### src/rtl/half_to_fixed.sv
// half_to_fixed: reads an IEEE-754 half-precision operand from the byte-wide data
// memory and writes back the equivalent 16-bit sign-magnitude integer
// (truncated toward zero, saturating at 0x7FFF). The mantissa is aligned by a
// single-bit shifter, one position per cycle.
module half_to_fixed #(
    parameter int unsigned AW       = 8,
    parameter int unsigned SRC_ADDR = 0,
    parameter int unsigned DST_ADDR = 2
) (
    input  logic          clk,
    input  logic          reset,
    input  logic          start,
    output logic          busy,
    output logic          done,
    output logic [AW-1:0] DataAddress,
    output logic          ReadMem,
    output logic          WriteMem,
    output logic [7:0]    DataIn,
    input  logic [7:0]    DataOut
);

    localparam logic [AW-1:0] SrcLo = AW'(SRC_ADDR);
    localparam logic [AW-1:0] SrcHi = AW'(SRC_ADDR + 1);
    localparam logic [AW-1:0] DstLo = AW'(DST_ADDR);
    localparam logic [AW-1:0] DstHi = AW'(DST_ADDR + 1);

    typedef enum logic [2:0] {
        StIdle,
        StRdLo,
        StRdHi,
        StClass,
        StShift,
        StWrLo,
        StWrHi,
        StDone
    } state_t;

    state_t      state_q;
    logic [15:0] op_q;
    logic [14:0] w_q;
    logic        shl_q;
    logic [3:0]  cnt_q;
    logic        sign_q;

    logic [4:0]  exp_f;
    logic [9:0]  man_f;
    logic [3:0]  n_right;
    logic [3:0]  n_left;
    logic [15:0] res;

    assign exp_f   = op_q[14:10];
    assign man_f   = op_q[9:0];
    // Only meaningful for 15 <= exp <= 24 and 25 <= exp <= 29 respectively.
    assign n_right = 4'(5'd25 - exp_f);
    assign n_left  = 4'(exp_f - 5'd25);
    // sign_q is cleared whenever the magnitude is zero or the operand is NaN.
    assign res     = {sign_q, w_q};

    // Control FSM and datapath registers, with registered busy/done flags.
    always_ff @(posedge clk) begin
        if (reset) begin
            state_q <= StIdle;
            busy    <= 1'b0;
            done    <= 1'b0;
            op_q    <= '0;
            w_q     <= '0;
            shl_q   <= 1'b0;
            cnt_q   <= '0;
            sign_q  <= 1'b0;
        end else begin
            case (state_q)
                StIdle, StDone: begin
                    if (start) begin
                        state_q <= StRdLo;
                        busy    <= 1'b1;
                        done    <= 1'b0;
                    end
                end
                StRdLo: begin
                    op_q[7:0] <= DataOut;
                    state_q   <= StRdHi;
                end
                StRdHi: begin
                    op_q[15:8] <= DataOut;
                    state_q    <= StClass;
                end
                StClass: begin
                    shl_q <= 1'b0;
                    cnt_q <= '0;
                    if (exp_f < 5'd15) begin
                        // Below 1.0 (including zero and subnormals) truncates to 0.
                        w_q     <= '0;
                        sign_q  <= 1'b0;
                        state_q <= StWrLo;
                    end else if (exp_f < 5'd25) begin
                        w_q     <= {4'b0, 1'b1, man_f};
                        sign_q  <= op_q[15];
                        cnt_q   <= n_right;
                        state_q <= StShift;
                    end else if (exp_f < 5'd30) begin
                        w_q     <= {4'b0, 1'b1, man_f};
                        sign_q  <= op_q[15];
                        shl_q   <= 1'b1;
                        cnt_q   <= n_left;
                        state_q <= (exp_f == 5'd25) ? StWrLo : StShift;
                    end else if (exp_f == 5'd31 && man_f != 10'd0) begin
                        // NaN: saturate with positive sign.
                        w_q     <= 15'h7FFF;
                        sign_q  <= 1'b0;
                        state_q <= StWrLo;
                    end else begin
                        w_q     <= 15'h7FFF;
                        sign_q  <= op_q[15];
                        state_q <= StWrLo;
                    end
                end
                StShift: begin
                    w_q   <= shl_q ? (w_q << 1) : (w_q >> 1);
                    cnt_q <= cnt_q - 4'd1;
                    if (cnt_q == 4'd1) begin
                        state_q <= StWrLo;
                    end
                end
                StWrLo: begin
                    state_q <= StWrHi;
                end
                StWrHi: begin
                    state_q <= StDone;
                    busy    <= 1'b0;
                    done    <= 1'b1;
                end
                default: begin
                    state_q <= StIdle;
                    busy    <= 1'b0;
                    done    <= 1'b0;
                end
            endcase
        end
    end

    // Memory port decode, driven from the state register only.
    always_comb begin
        DataAddress = '0;
        ReadMem     = 1'b0;
        WriteMem    = 1'b0;
        DataIn      = 8'h00;
        case (state_q)
            StRdLo: begin
                DataAddress = SrcLo;
                ReadMem     = 1'b1;
            end
            StRdHi: begin
                DataAddress = SrcHi;
                ReadMem     = 1'b1;
            end
            StWrLo: begin
                DataAddress = DstLo;
                DataIn      = res[7:0];
                WriteMem    = 1'b1;
            end
            StWrHi: begin
                DataAddress = DstHi;
                DataIn      = res[15:8];
                WriteMem    = 1'b1;
            end
            default: begin
            end
        endcase
    end

endmodule
### config.mk
export PLATFORM = asap7
export DESIGN_NAME = half_to_fixed
export DESIGN_NICKNAME = d
export VERILOG_FILES = /design/src/rtl/half_to_fixed.sv
export SDC_FILE = /design/constraint.sdc
export NUM_CORES = 1
export LEC_CHECK = 0
export BUFFER_PORTS_ARGS = -buffer_cell BUFx3_ASAP7_75t_R
export CELL_PAD_IN_SITES_DETAIL_PLACEMENT = 0
export CELL_PAD_IN_SITES_GLOBAL_PLACEMENT = 1
export CORE_UTILIZATION = 25
export CORNER = WC
export DETAILED_ROUTE_END_ITERATION = 8
export PLACE_DENSITY = 0.52
export SLEW_MARGIN = 0
export SYNTH_ARGS = -nofsm -noshare
export SYNTH_HDL_FRONTEND = slang
export SYNTH_SLANG_ARGS = --single-unit
### constraint.sdc
# times in ps, capacitances in fF
create_clock -name clk -period 590 [get_ports clk]
set_clock_uncertainty 10 [all_clocks]
set_input_delay 29.5 -clock clk [delete_from_list [all_inputs] [get_ports clk]]
set_output_delay 29.5 -clock clk [all_outputs]
set_load 5 [all_outputs]
==> Word-level counts from Yosys, hierarchy flattened <==
Index checks and enable logic that the tools add are counted.
{ "op_classes": {"eq_ne": 12, "magnitude_cmp": 3, "n_reduce_logical": 10, "add_sub_neg": 3, "muxes": 31} }
{ "ops": {"columns": ["operator", "n"], "rows": [
  ["15-bit two-way mux", 4],
  ["15-bit one-hot mux with 2 select lines", 1],
  ["3-bit one-hot mux with 7 select lines", 1],
  ["8-bit one-hot mux with 2 select lines", 1],
  ["1-bit two-way mux", 15],
  ["3-bit equality test (second input constant)", 4],
  ["4-bit two-way mux", 3],
  ["5-bit equality test (second input constant)", 2],
  ["5-bit < comparator (second input constant)", 2],
  ["10-bit nonzero test", 1],
  ["4-bit one-hot mux with 2 select lines", 1],
  ["3-bit by 2-bit equality test with 1-bit output (second input constant)", 2],
  ["3-bit two-way mux", 2],
  ["2-bit one-hot mux with 3 select lines", 1],
  ["2-bit OR reduction", 3],
  ["5-bit by 4-bit < comparator with 1-bit output (second input constant)", 1],
  ["4-bit by 1-bit equality test with 1-bit output (second input constant)", 1],
  ["2-bit inequality test (second input constant)", 2],
  ["1-bit one-hot mux with 2 select lines", 2],
  ["2-bit AND reduction", 2],
  ["2-bit nonzero test", 2],
  ["4-bit by 1-bit subtractor with 4-bit output (second input constant)", 1],
  ["4-bit subtractor (first input constant)", 1],
  ["4-bit subtractor (second input constant)", 1],
  ["other kinds (3)", 3]
]} }
{ "totals": {"word_cells": 68, "regBits": 42, "input_bits": 11} }

==> Longest topological paths before layout <==
Gate-level depths: netlist of run 1.
{ "depth": {"ltp_word": 6, "mapped_depth": 8, "ltp_nobuf": 6} }

==> Least setup slack after synthesis of run 1 <==
OpenSTA, ideal clock, no wires.
{ "synth_timing": {"path_kind": "register -> register", "start": "register state_q[2]", "end": "register op_q[6]", "path_buffers": 3, "synth_period_minus_slack_ps": 387.4, "t_required_ps": 552.7, "setup_time_ps": 27.3, "path_slack_ps": 202.6, "t_arrival_ps": 350.1, "stages_incl_launch_ff": 8, "path_cell_list": "DFFHQNx1 -> INVx2 -> OR3x1 -> BUFx3 -> BUFx3 -> NAND2x1 -> OA211x2 -> BUFx3"} }
{ "synth_between": {"elab_chain_len": 1} }
{ "synth_rtl": {"columns": ["element", "line", "rtl"], "rows": [
  ["start: declaration", "38", "state_t state_q;"],
  ["start signal: assignment", "62", "state_q <= StIdle;"],
  ["start signal: assignment", "74", "state_q <= StRdLo;"],
  ["start signal: assignment", "81", "state_q <= StRdHi;"],
  ["3-bit by 1-bit equality test with 1-bit output", "71", "case (state_q)"],
  ["end signal: assignment", "80", "op_q[7:0] <= DataOut;"],
  ["end: declaration", "39", "logic [15:0] op_q;"]
]} }
No other way between the ends.
A chain may end at the register's enable or synchronous reset.

==> Worst setup path in the final report of run 1 <==
{ "layout_timing": {"start": "register state_q[0]", "end": "output port ReadMem"} }
{ "layout_between": {"elab_chain_len": 3} }
{ "layout_rtl": {"columns": ["element", "line", "rtl"], "rows": [
  ["3-bit by 2-bit equality test with 1-bit output / 3-bit by 1-bit equality test with 1-bit output (equally long branches)", "147", "case (state_q)"],
  ["2-bit OR reduction (no line) (*)", null, null],
  ["1-bit two-way mux (*)", "147", null],
  ["end: declaration", "16", "output logic ReadMem,"]
]} }
Mark *: on every way between the ends. The rest lies on a longest branch, timed or not.

==> out/qor.json, run 1 <==
{
  "dr.first_iter.drc_count": {"value": 90},
  "port_buffers": {"value": 24},
  "die_w": {"value": 14.36, "unit": "um"},
  "worst_ep_arrival_time": {"value": 492, "unit": "ps"},
  "fp-row-count": {"value": 45},
  "yosys.cell_types.count": {"value": 31},
  "cts-root-buf": {"value": "BUFx4"},
  "initial_utilization": {"value": 25.52, "unit": "%"},
  "worstReg2RegEnd": {"value": "w_q[5]"},
  "critical_path.startpoint_type": {"value": "register"},
  "final_worst_hold_slack": {"value": 9.324, "unit": "ps"},
  "rsz0062_at_grt": {"value": "false"},
  "average_instance_area_after_synthesis": {"value": 0.1216, "unit": "sq um"},
  "dieHeight": {"value": 14.36, "unit": "um"},
  "post-route-period-util": {"value": 90.08, "unit": "%"},
  "asyncSetResetFlopFracSynth": {"value": 0, "unit": "%"},
  "clock_tree.buffer_depth": {"value": 2},
  "fmax": {"value": 1881, "unit": "MHz"},
  "gp_routability_congestion": {"value": 0.5140},
  "finished_core_util": {"value": 27.42, "unit": "%"},
  "count_leader_synth": {"value": "DFFHQNx1"},
  "r2r_slack": {"value": 98, "unit": "ps"},
  "cts_resized": {"value": 0},
  "hpwlAfterDp": {"value": 582.5, "unit": "um"},
  "floorplan.core_area": {"value": 149.6, "unit": "sq um"},
  "die_area": {"value": 206.1, "unit": "sq um"},
  "crit_chain": {"value": "INVx2, OR3x1, NAND2x1, BUFx3"},
  "cts_num_sinks": {"value": 42},
  "num_antenna_cells": {"value": 0},
  "final_period_minus_worst_setup_slack": {"value": 531.5, "unit": "ps"},
  "worst_slew_pin_slew": {"value": 238.1, "unit": "ps"},
  "layout-drive-gt1-share": {"value": 41.82, "unit": "%"},
  "drcViolationCount": {"value": 0},
  "grt_start_max_net_pins": {"value": 22},
  "min_path_type": {"value": "in2reg"},
  "worst_path_largest_cell_delay": {"value": 143, "unit": "ps"},
  "grt_pass1_vias": {"value": 2476},
  "cts_inserted_buffers": {"value": 5},
  "detail_route.wirelength": {"value": 797, "unit": "um"},
  "path_class": {"value": "reg2out"},
  "timing.critical_path.fanout_max": {"value": 17},
  "slowest_stage": {"value": "DFFHQNx1"},
  "regToRegStartpoint": {"value": "state_q[0]"},
  "wl_per_cell": {"value": 1.953, "unit": "um"},
  "postCtsSetupBuffers": {"value": 0},
  "reg2reg_depth": {"value": 5},
  "synth_top_area_share": {"value": 32.09, "unit": "%"},
  "clock_tree_from_tritoncts": {"value": "done"},
  "hold_violations": {"value": 0},
  "count_of_mapped_cells_out_of_synthesis": {"value": 314},
  "power_density": {"value": 4403, "unit": "mW/mm^2"},
  "ys_ff_latch": {"value": 42},
  "power.internal": {"value": 0.0001205, "unit": "W"},
  "setup.worst_path.end": {"value": "ReadMem"},
  "final_cells": {"value": 408},
  "seq_power_share": {"value": 48.7, "unit": "%"},
  "power.net_switching": {"value": 0.00005960, "unit": "W"},
  "grt_pass1_wl": {"value": 1.262, "unit": "mm"},
  "numPlacedInstances": {"value": 391},
  "tns": {"value": 0, "unit": "ps"},
  "synthesis.yosys.warnings": {"value": 1},
  "grt.overflow.total": {"value": 0},
  "ir_drop": {"value": 0.9951, "unit": "mV"},
  "crit_path_end_kind": {"value": "output pin"},
  "proportion_of_total_power_due_to_net_switching": {"value": 33.00, "unit": "%"},
  "ys_top_cells_by_area": {"value": "DFFHQNx1 (32%), OA211x2 (8.9%), AND2x2 (7.6%), AO21x1 (6.0%), BUFx2 (5.7%)"},
  "syn_to_final_growth": {"value": 7.450, "unit": "%"},
  "drv_slew": {"value": 0},
  "synth.cells.most_frequent": {"value": "DFFHQNx1 (42), AND2x2 (33), BUFx2 (30), OA211x2 (29), AO21x1 (26)"},
  "yosysTopAreaCell": {"value": "DFFHQNx1"},
  "clk-insertion-delay-late": {"value": 82, "unit": "ps"},
  "hold_start": {"value": "DataOut[0]"},
  "synth_ff_type": {"value": "DFFHQNx1"},
  "timing.max_cap.violations": {"value": 0},
  "vias": {"value": 2637},
  "finish.net_count": {"value": 329},
  "boundaryPins": {"value": 31},
  "setup_viol_count_final": {"value": 0},
  "cts.reportedPaths.clkPinSlew": {"value": 37, "unit": "ps"},
  "global_route.usage.total": {"value": 4.754, "unit": "%"},
  "max_slew_margin": {"value": 25.59, "unit": "%"},
  "worstSetupStartpoint": {"value": "state_q[0]"},
  "yosysSeqAreaShare": {"value": 32.09, "unit": "%"},
  "static-leakage-power": {"value": 527.7, "unit": "nW"},
  "share_comb_of_total_power": {"value": 31.7, "unit": "%"},
  "synth_area": {"value": 38.17, "unit": "sq um"},
  "run_status": {"value": "finished, final reports clean"},
  "share_of_total_power_in_the_clock_network": {"value": 19.6, "unit": "%"},
  "h-tree-depth": {"value": 2},
  "ant_nets": {"value": 0},
  "post_drt_via_cell_ratio": {"value": 6.463},
  "required": {"value": 551, "unit": "ps"},
  "drtPass1Iterations": {"value": 4}
}
[cells by family after synthesis]
kind of cell    Yosys count  synth area share, %
simple gates            109                26.20
compound gates           95                29.11
buf+inv                  67                12.49
flops                    42                32.09
other cells               1               0.1146
[power by group through the flow]
stage	combinational [W]	clock, W	sequential [W]
6_report	0.0000573	0.0000354	0.0000879
5_1_grt	0.0000606	0.0000383	0.0000887
4_1_cts	0.0000578	0.0000361	0.0000880
3_5_place_dp	0.0000567	0	0.0000907
3_3_place_gp	0.0000566	0	0.0000907
2_1_floorplan	0.0000603	0	0.0000861
[worst min path at each step]
stage / to / depth (start not counted)
after floorplan: state_q[1] / 3
after global placement: op_q[0] / 2
after detailed placement: op_q[9] / 2
after CTS: op_q[8] / 3
after global routing: op_q[9] / 3
final: op_q[8] / 3
[cells in the final DEF (no fill, tap or decap), drive strengths merged, types with 5 or more instances in the layout]
master,count
AND2,34
AND3,6
AND4,7
AO21,26
AOI21,8
AOI211,5
BUF,46
DFFHQN,42
INV,20
NAND2,27
NOR2,15
OA21,8
OA211,29
OA222,5
OAI22,8
OR3,10
OR4,5
TIELO,6
[layer usage]
layer,GRT usage [%],part of all wire (%),up-vias,wire (um)
M4,1.656,6.1,15,49
M6,0,0,0,0
M5,1.091,1.6,0,13
M1,-,-,1080,-
M3,8.246,42,97,335
M7,0,0,-,0
M2,12.27,50,1445,398
[worst max-delay path: cells and delay by family, from the launching register on]
family | cells | cell delay [ps]
simple gates | 2 | 176
buf+inv | 2 | 84
flops | 1 | 143
[layout make-up]
type                       instances  area (sq um)
fill                             711         108.6
multi-input combinational        204         21.11
sequential                        42         12.25
timing repair buffer              39         3.193
tap                               90         2.624
inverter                          20        0.9185
clock buffer                       7        0.6561
tie                                6        0.2624
[sequential cells by signal, summed over array words and instances, names as in the netlist]
register	flops
op_q	16
w_q	15
cnt_q	4
state_q	3
busy	1
done	1
shl_q	1
sign_q	1
[what timing repair did]
| action | in CTS | in global routing |
|---|---|---|
| endpoints found under the hold margin | 25 | 0 |
| hold buffers | 10 | 0 |
| endpoints found under the setup margin | 0 | 0 |
[through the flow]
step	power [W]	setup WS [ps]	cell area (sq um)
after floorplan	0.0001465	202.6	38.39
after global placement	0.0001474	111.1	39.63
after detailed placement	0.0001474	107.5	39.63
after CTS	0.0001819	53.65	41.01
after global routing	0.0001876	35.92	41.01
final	0.0001806	58.51	41.01
(Power assumes the default switching activity.)
==> run 2: changes to the inputs <==
CORE_UTILIZATION = 50   (was 25)
PLACE_DENSITY = 0.89   (was 0.52)
==> run 2 against run 1 <==
Total power up 4.8%. Combinational power about the same. Worst setup slack got worse by 7.1 ps. Fmax down 1.3%. Clock-buffer cell count unchanged. Sequential cell count unchanged. Cell count shrank 3.9%. Clock power up 24%. Die area decreased by 44%. Via count rose by 2.2%. Largest cell class unchanged.
==> out/qor.json, run 2 (synthesis results as in run 1) <==
{
  "reg_top3": {"value": "op_q: 16 flops, w_q: 15 flops, cnt_q: 4 flops"},
  "die_w": {"value": 10.74, "unit": "um", "change": "-25%"},
  "detail_route.wirelength": {"value": 693, "unit": "um", "change": "-13%"},
  "worstSetupStartpoint": {"value": "state_q[0]"},
  "clock_tree_from_tritoncts": {"value": "done"},
  "numPlacedInstances": {"value": 364, "change": "-6.9%"},
  "final_worst_hold_slack": {"value": 5.654, "unit": "ps", "change": "-3.670 ps"},
  "syn_to_final_growth": {"value": 7.946, "unit": "%"},
  "ant_nets": {"value": 0, "change": "unchanged"},
  "layout-drive-gt1-share": {"value": 43.60, "unit": "%", "change": "+1.8 points"},
  "timing.critical_path.fanout_max": {"value": 17, "change": "unchanged"},
  "run_status": {"value": "finished, final reports clean"},
  "hpwlAfterDp": {"value": 486.7, "unit": "um", "change": "-16%"},
  "regToRegStartpoint": {"value": "state_q[0]"},
  "grt.overflow.total": {"value": 0, "change": "unchanged"},
  "fp-row-count": {"value": 32, "change": "-29%"},
  "r2r_slack": {"value": 97, "unit": "ps", "change": "-2 ps"},
  "required": {"value": 551, "unit": "ps", "change": "about the same"},
  "wl_per_cell": {"value": 1.768, "unit": "um", "change": "-9.5%"},
  "drcViolationCount": {"value": 0, "change": "unchanged"},
  "tns": {"value": 0, "unit": "ps", "change": "unchanged"},
  "cts_num_sinks": {"value": 42, "change": "unchanged"},
  "setup.worst_path.end": {"value": "ReadMem"},
  "drv_slew": {"value": 0, "change": "unchanged"},
  "max_slew_margin": {"value": 26.08, "unit": "%", "change": "+0.48 points"},
  "drtPass1Iterations": {"value": 3, "change": "-1"},
  "clk-insertion-delay-late": {"value": 83, "unit": "ps", "change": "+2 ps"},
  "vias": {"value": 2695, "change": "+2.2%"},
  "ir_drop": {"value": 1.187, "unit": "mV", "change": "+19%"},
  "rsz0062_at_grt": {"value": "false"},
  "critical_path.startpoint_type": {"value": "register"},
  "worst_ep_arrival_time": {"value": 499, "unit": "ps", "change": "+7 ps"},
  "final_cells": {"value": 392, "change": "-3.9%"},
  "nFillCells": {"value": 408, "change": "-43%"},
  "die_area": {"value": 115.3, "unit": "sq um", "change": "-44%"},
  "cts-root-buf": {"value": "BUFx2"},
  "hold_violations": {"value": 0, "change": "unchanged"},
  "static-leakage-power": {"value": 542.2, "unit": "nW", "change": "+2.7%"},
  "post_drt_via_cell_ratio": {"value": 6.875, "change": "+6.4%"},
  "postLayoutCellArea": {"value": 41.20, "unit": "sq um", "change": "+0.46%"},
  "port_buffers": {"value": 24, "change": "unchanged"},
  "worst_slew_pin_slew": {"value": 236.6, "unit": "ps", "change": "-1.541 ps"},
  "power_density": {"value": 4593, "unit": "mW/mm^2", "change": "+4.3%"},
  "floorplan.core_area": {"value": 75.12, "unit": "sq um", "change": "-50%"},
  "timing.max_cap.violations": {"value": 0, "change": "unchanged"},
  "clock_tree.buffer_depth": {"value": 2, "change": "unchanged"},
  "min_path_type": {"value": "in2reg"},
  "top_register": {"value": "op_q"},
  "fmax": {"value": 1857, "unit": "MHz", "change": "-1.3%"},
  "grt_pass1_wl": {"value": 1.111, "unit": "mm", "change": "-12%"},
  "global_route.usage.total": {"value": 7.453, "unit": "%", "change": "+2.7 points"},
  "largest_reg_flops": {"value": 16, "change": "unchanged"},
  "worstReg2RegEnd": {"value": "w_q[1]"},
  "setup_viol_count_final": {"value": 0, "change": "unchanged"},
  "initial_utilization": {"value": 50.81, "unit": "%", "change": "+25 points"},
  "crit_path_end_kind": {"value": "output pin"},
  "commonest_cells_after_routing_fill_and_taps_aside": {"value": "DFFHQNx1 (42), AND2x2 (33), BUFx2 (30), OA211x2 (29), AO21x1 (26)"},
  "post-route-period-util": {"value": 91.29, "unit": "%", "change": "+1.2 points"},
  "gp_routability_congestion": {"value": 0.5574, "change": "+8.4%"},
  "dr.first_iter.drc_count": {"value": 101, "change": "+12%"},
  "hold_start": {"value": "reset"},
  "cts.reportedPaths.clkPinSlew": {"value": 60, "unit": "ps", "change": "+23 ps"},
  "h-tree-depth": {"value": 2, "change": "unchanged"},
  "num_antenna_cells": {"value": 0, "change": "unchanged"},
  "finish.net_count": {"value": 338, "change": "+2.7%"},
  "final_period_minus_worst_setup_slack": {"value": 538.6, "unit": "ps", "change": "+7.137 ps"},
  "boundaryPins": {"value": 31, "change": "unchanged"},
  "path_class": {"value": "reg2out"},
  "reg2reg_depth": {"value": 5, "change": "unchanged"},
  "grt_start_max_net_pins": {"value": 23, "change": "+4.5%"},
  "grt_pass1_vias": {"value": 2396, "change": "-3.2%"},
  "placement.cell_area": {"value": 38.80, "unit": "sq um", "change": "-2.1%"},
  "power": {"value": 0.0001893, "unit": "W", "change": "+4.8%"},
  "cts_inserted_buffers": {"value": 5, "change": "unchanged"},
  "dieHeight": {"value": 10.74, "unit": "um", "change": "-25%"},
  "layout_commonest_cell": {"value": "DFFHQNx1"}
}
[run 2: worst min-delay path by stage]
stage	to	cells after the start
after floorplan	state_q[1]	3
after global placement	op_q[8]	2
after detailed placement	op_q[1]	2
after CTS	op_q[2]	3
after global routing	cnt_q[0]	3
final	cnt_q[2]	3
[run 2: area by class of cell]
| cell class | instances | area, sq um | area share (%) |
|---|---|---|---|
| Clock buffer | 7 | 0.8748 | 2.123 |
| Clock inverter | 1 | 0.07290 | 0.1769 |
| Inverter | 20 | 0.9185 | 2.229 |
| Multi-Input combinational cell | 204 | 21.11 | 51.24 |
| Sequential cell | 42 | 12.25 | 29.72 |
| Tap cell | 64 | 1.866 | 4.529 |
| Tie cell | 6 | 0.2624 | 0.6369 |
| Timing Repair Buffer | 48 | 3.849 | 9.342 |
[run 2: repair_timing]
item	CTS	global route
endpoints found under the setup margin	0	0
hold endpoints to repair	37	10
hold buffers	14	6
gates resized for setup	0	0
setup buffers	0	0
[run 2: stage by stage]
| stage | util [%] | worst slack, ps |
|---|---|---|
| floorplan | - | 202.6 |
| global placement | 51.65 | 122.9 |
| detailed placement | 51.65 | 113.4 |
| CTS | 54.27 | 53.39 |
| global route | 54.85 | 32.79 |
| finish | 54.85 | 51.37 |
[run 2: routing by layer]
metal / vias to the layer above / part of all wire, % / global-route usage [%] / routed length, um
M7: - / 0 / 0 / 0
M6: 0 / 0 / 0 / 0
M5: 0 / 2.3 / 1.454 / 16
M4: 19 / 7.8 / 2.690 / 54
M3: 128 / 48 / 14.26 / 332
M2: 1449 / 42 / 17.97 / 290
M1: 1099 / - / - / -
[run 2: worst max-delay path, stage by stage, from the launching register on]
cell and delay (ps):
DFFHQNx1 151, INVx2 38, OR3x1 124, NAND2x1 51, BUFx3 46
[run 2: power by group]
group,total [W],internal [W],switching (W)
logic,0.0000575,0.0000287,0.0000284
registers,0.0000878,0.0000776,0.0000101
clock network,0.0000440,0.0000220,0.0000220
total,0.000189,0.000128,0.0000605
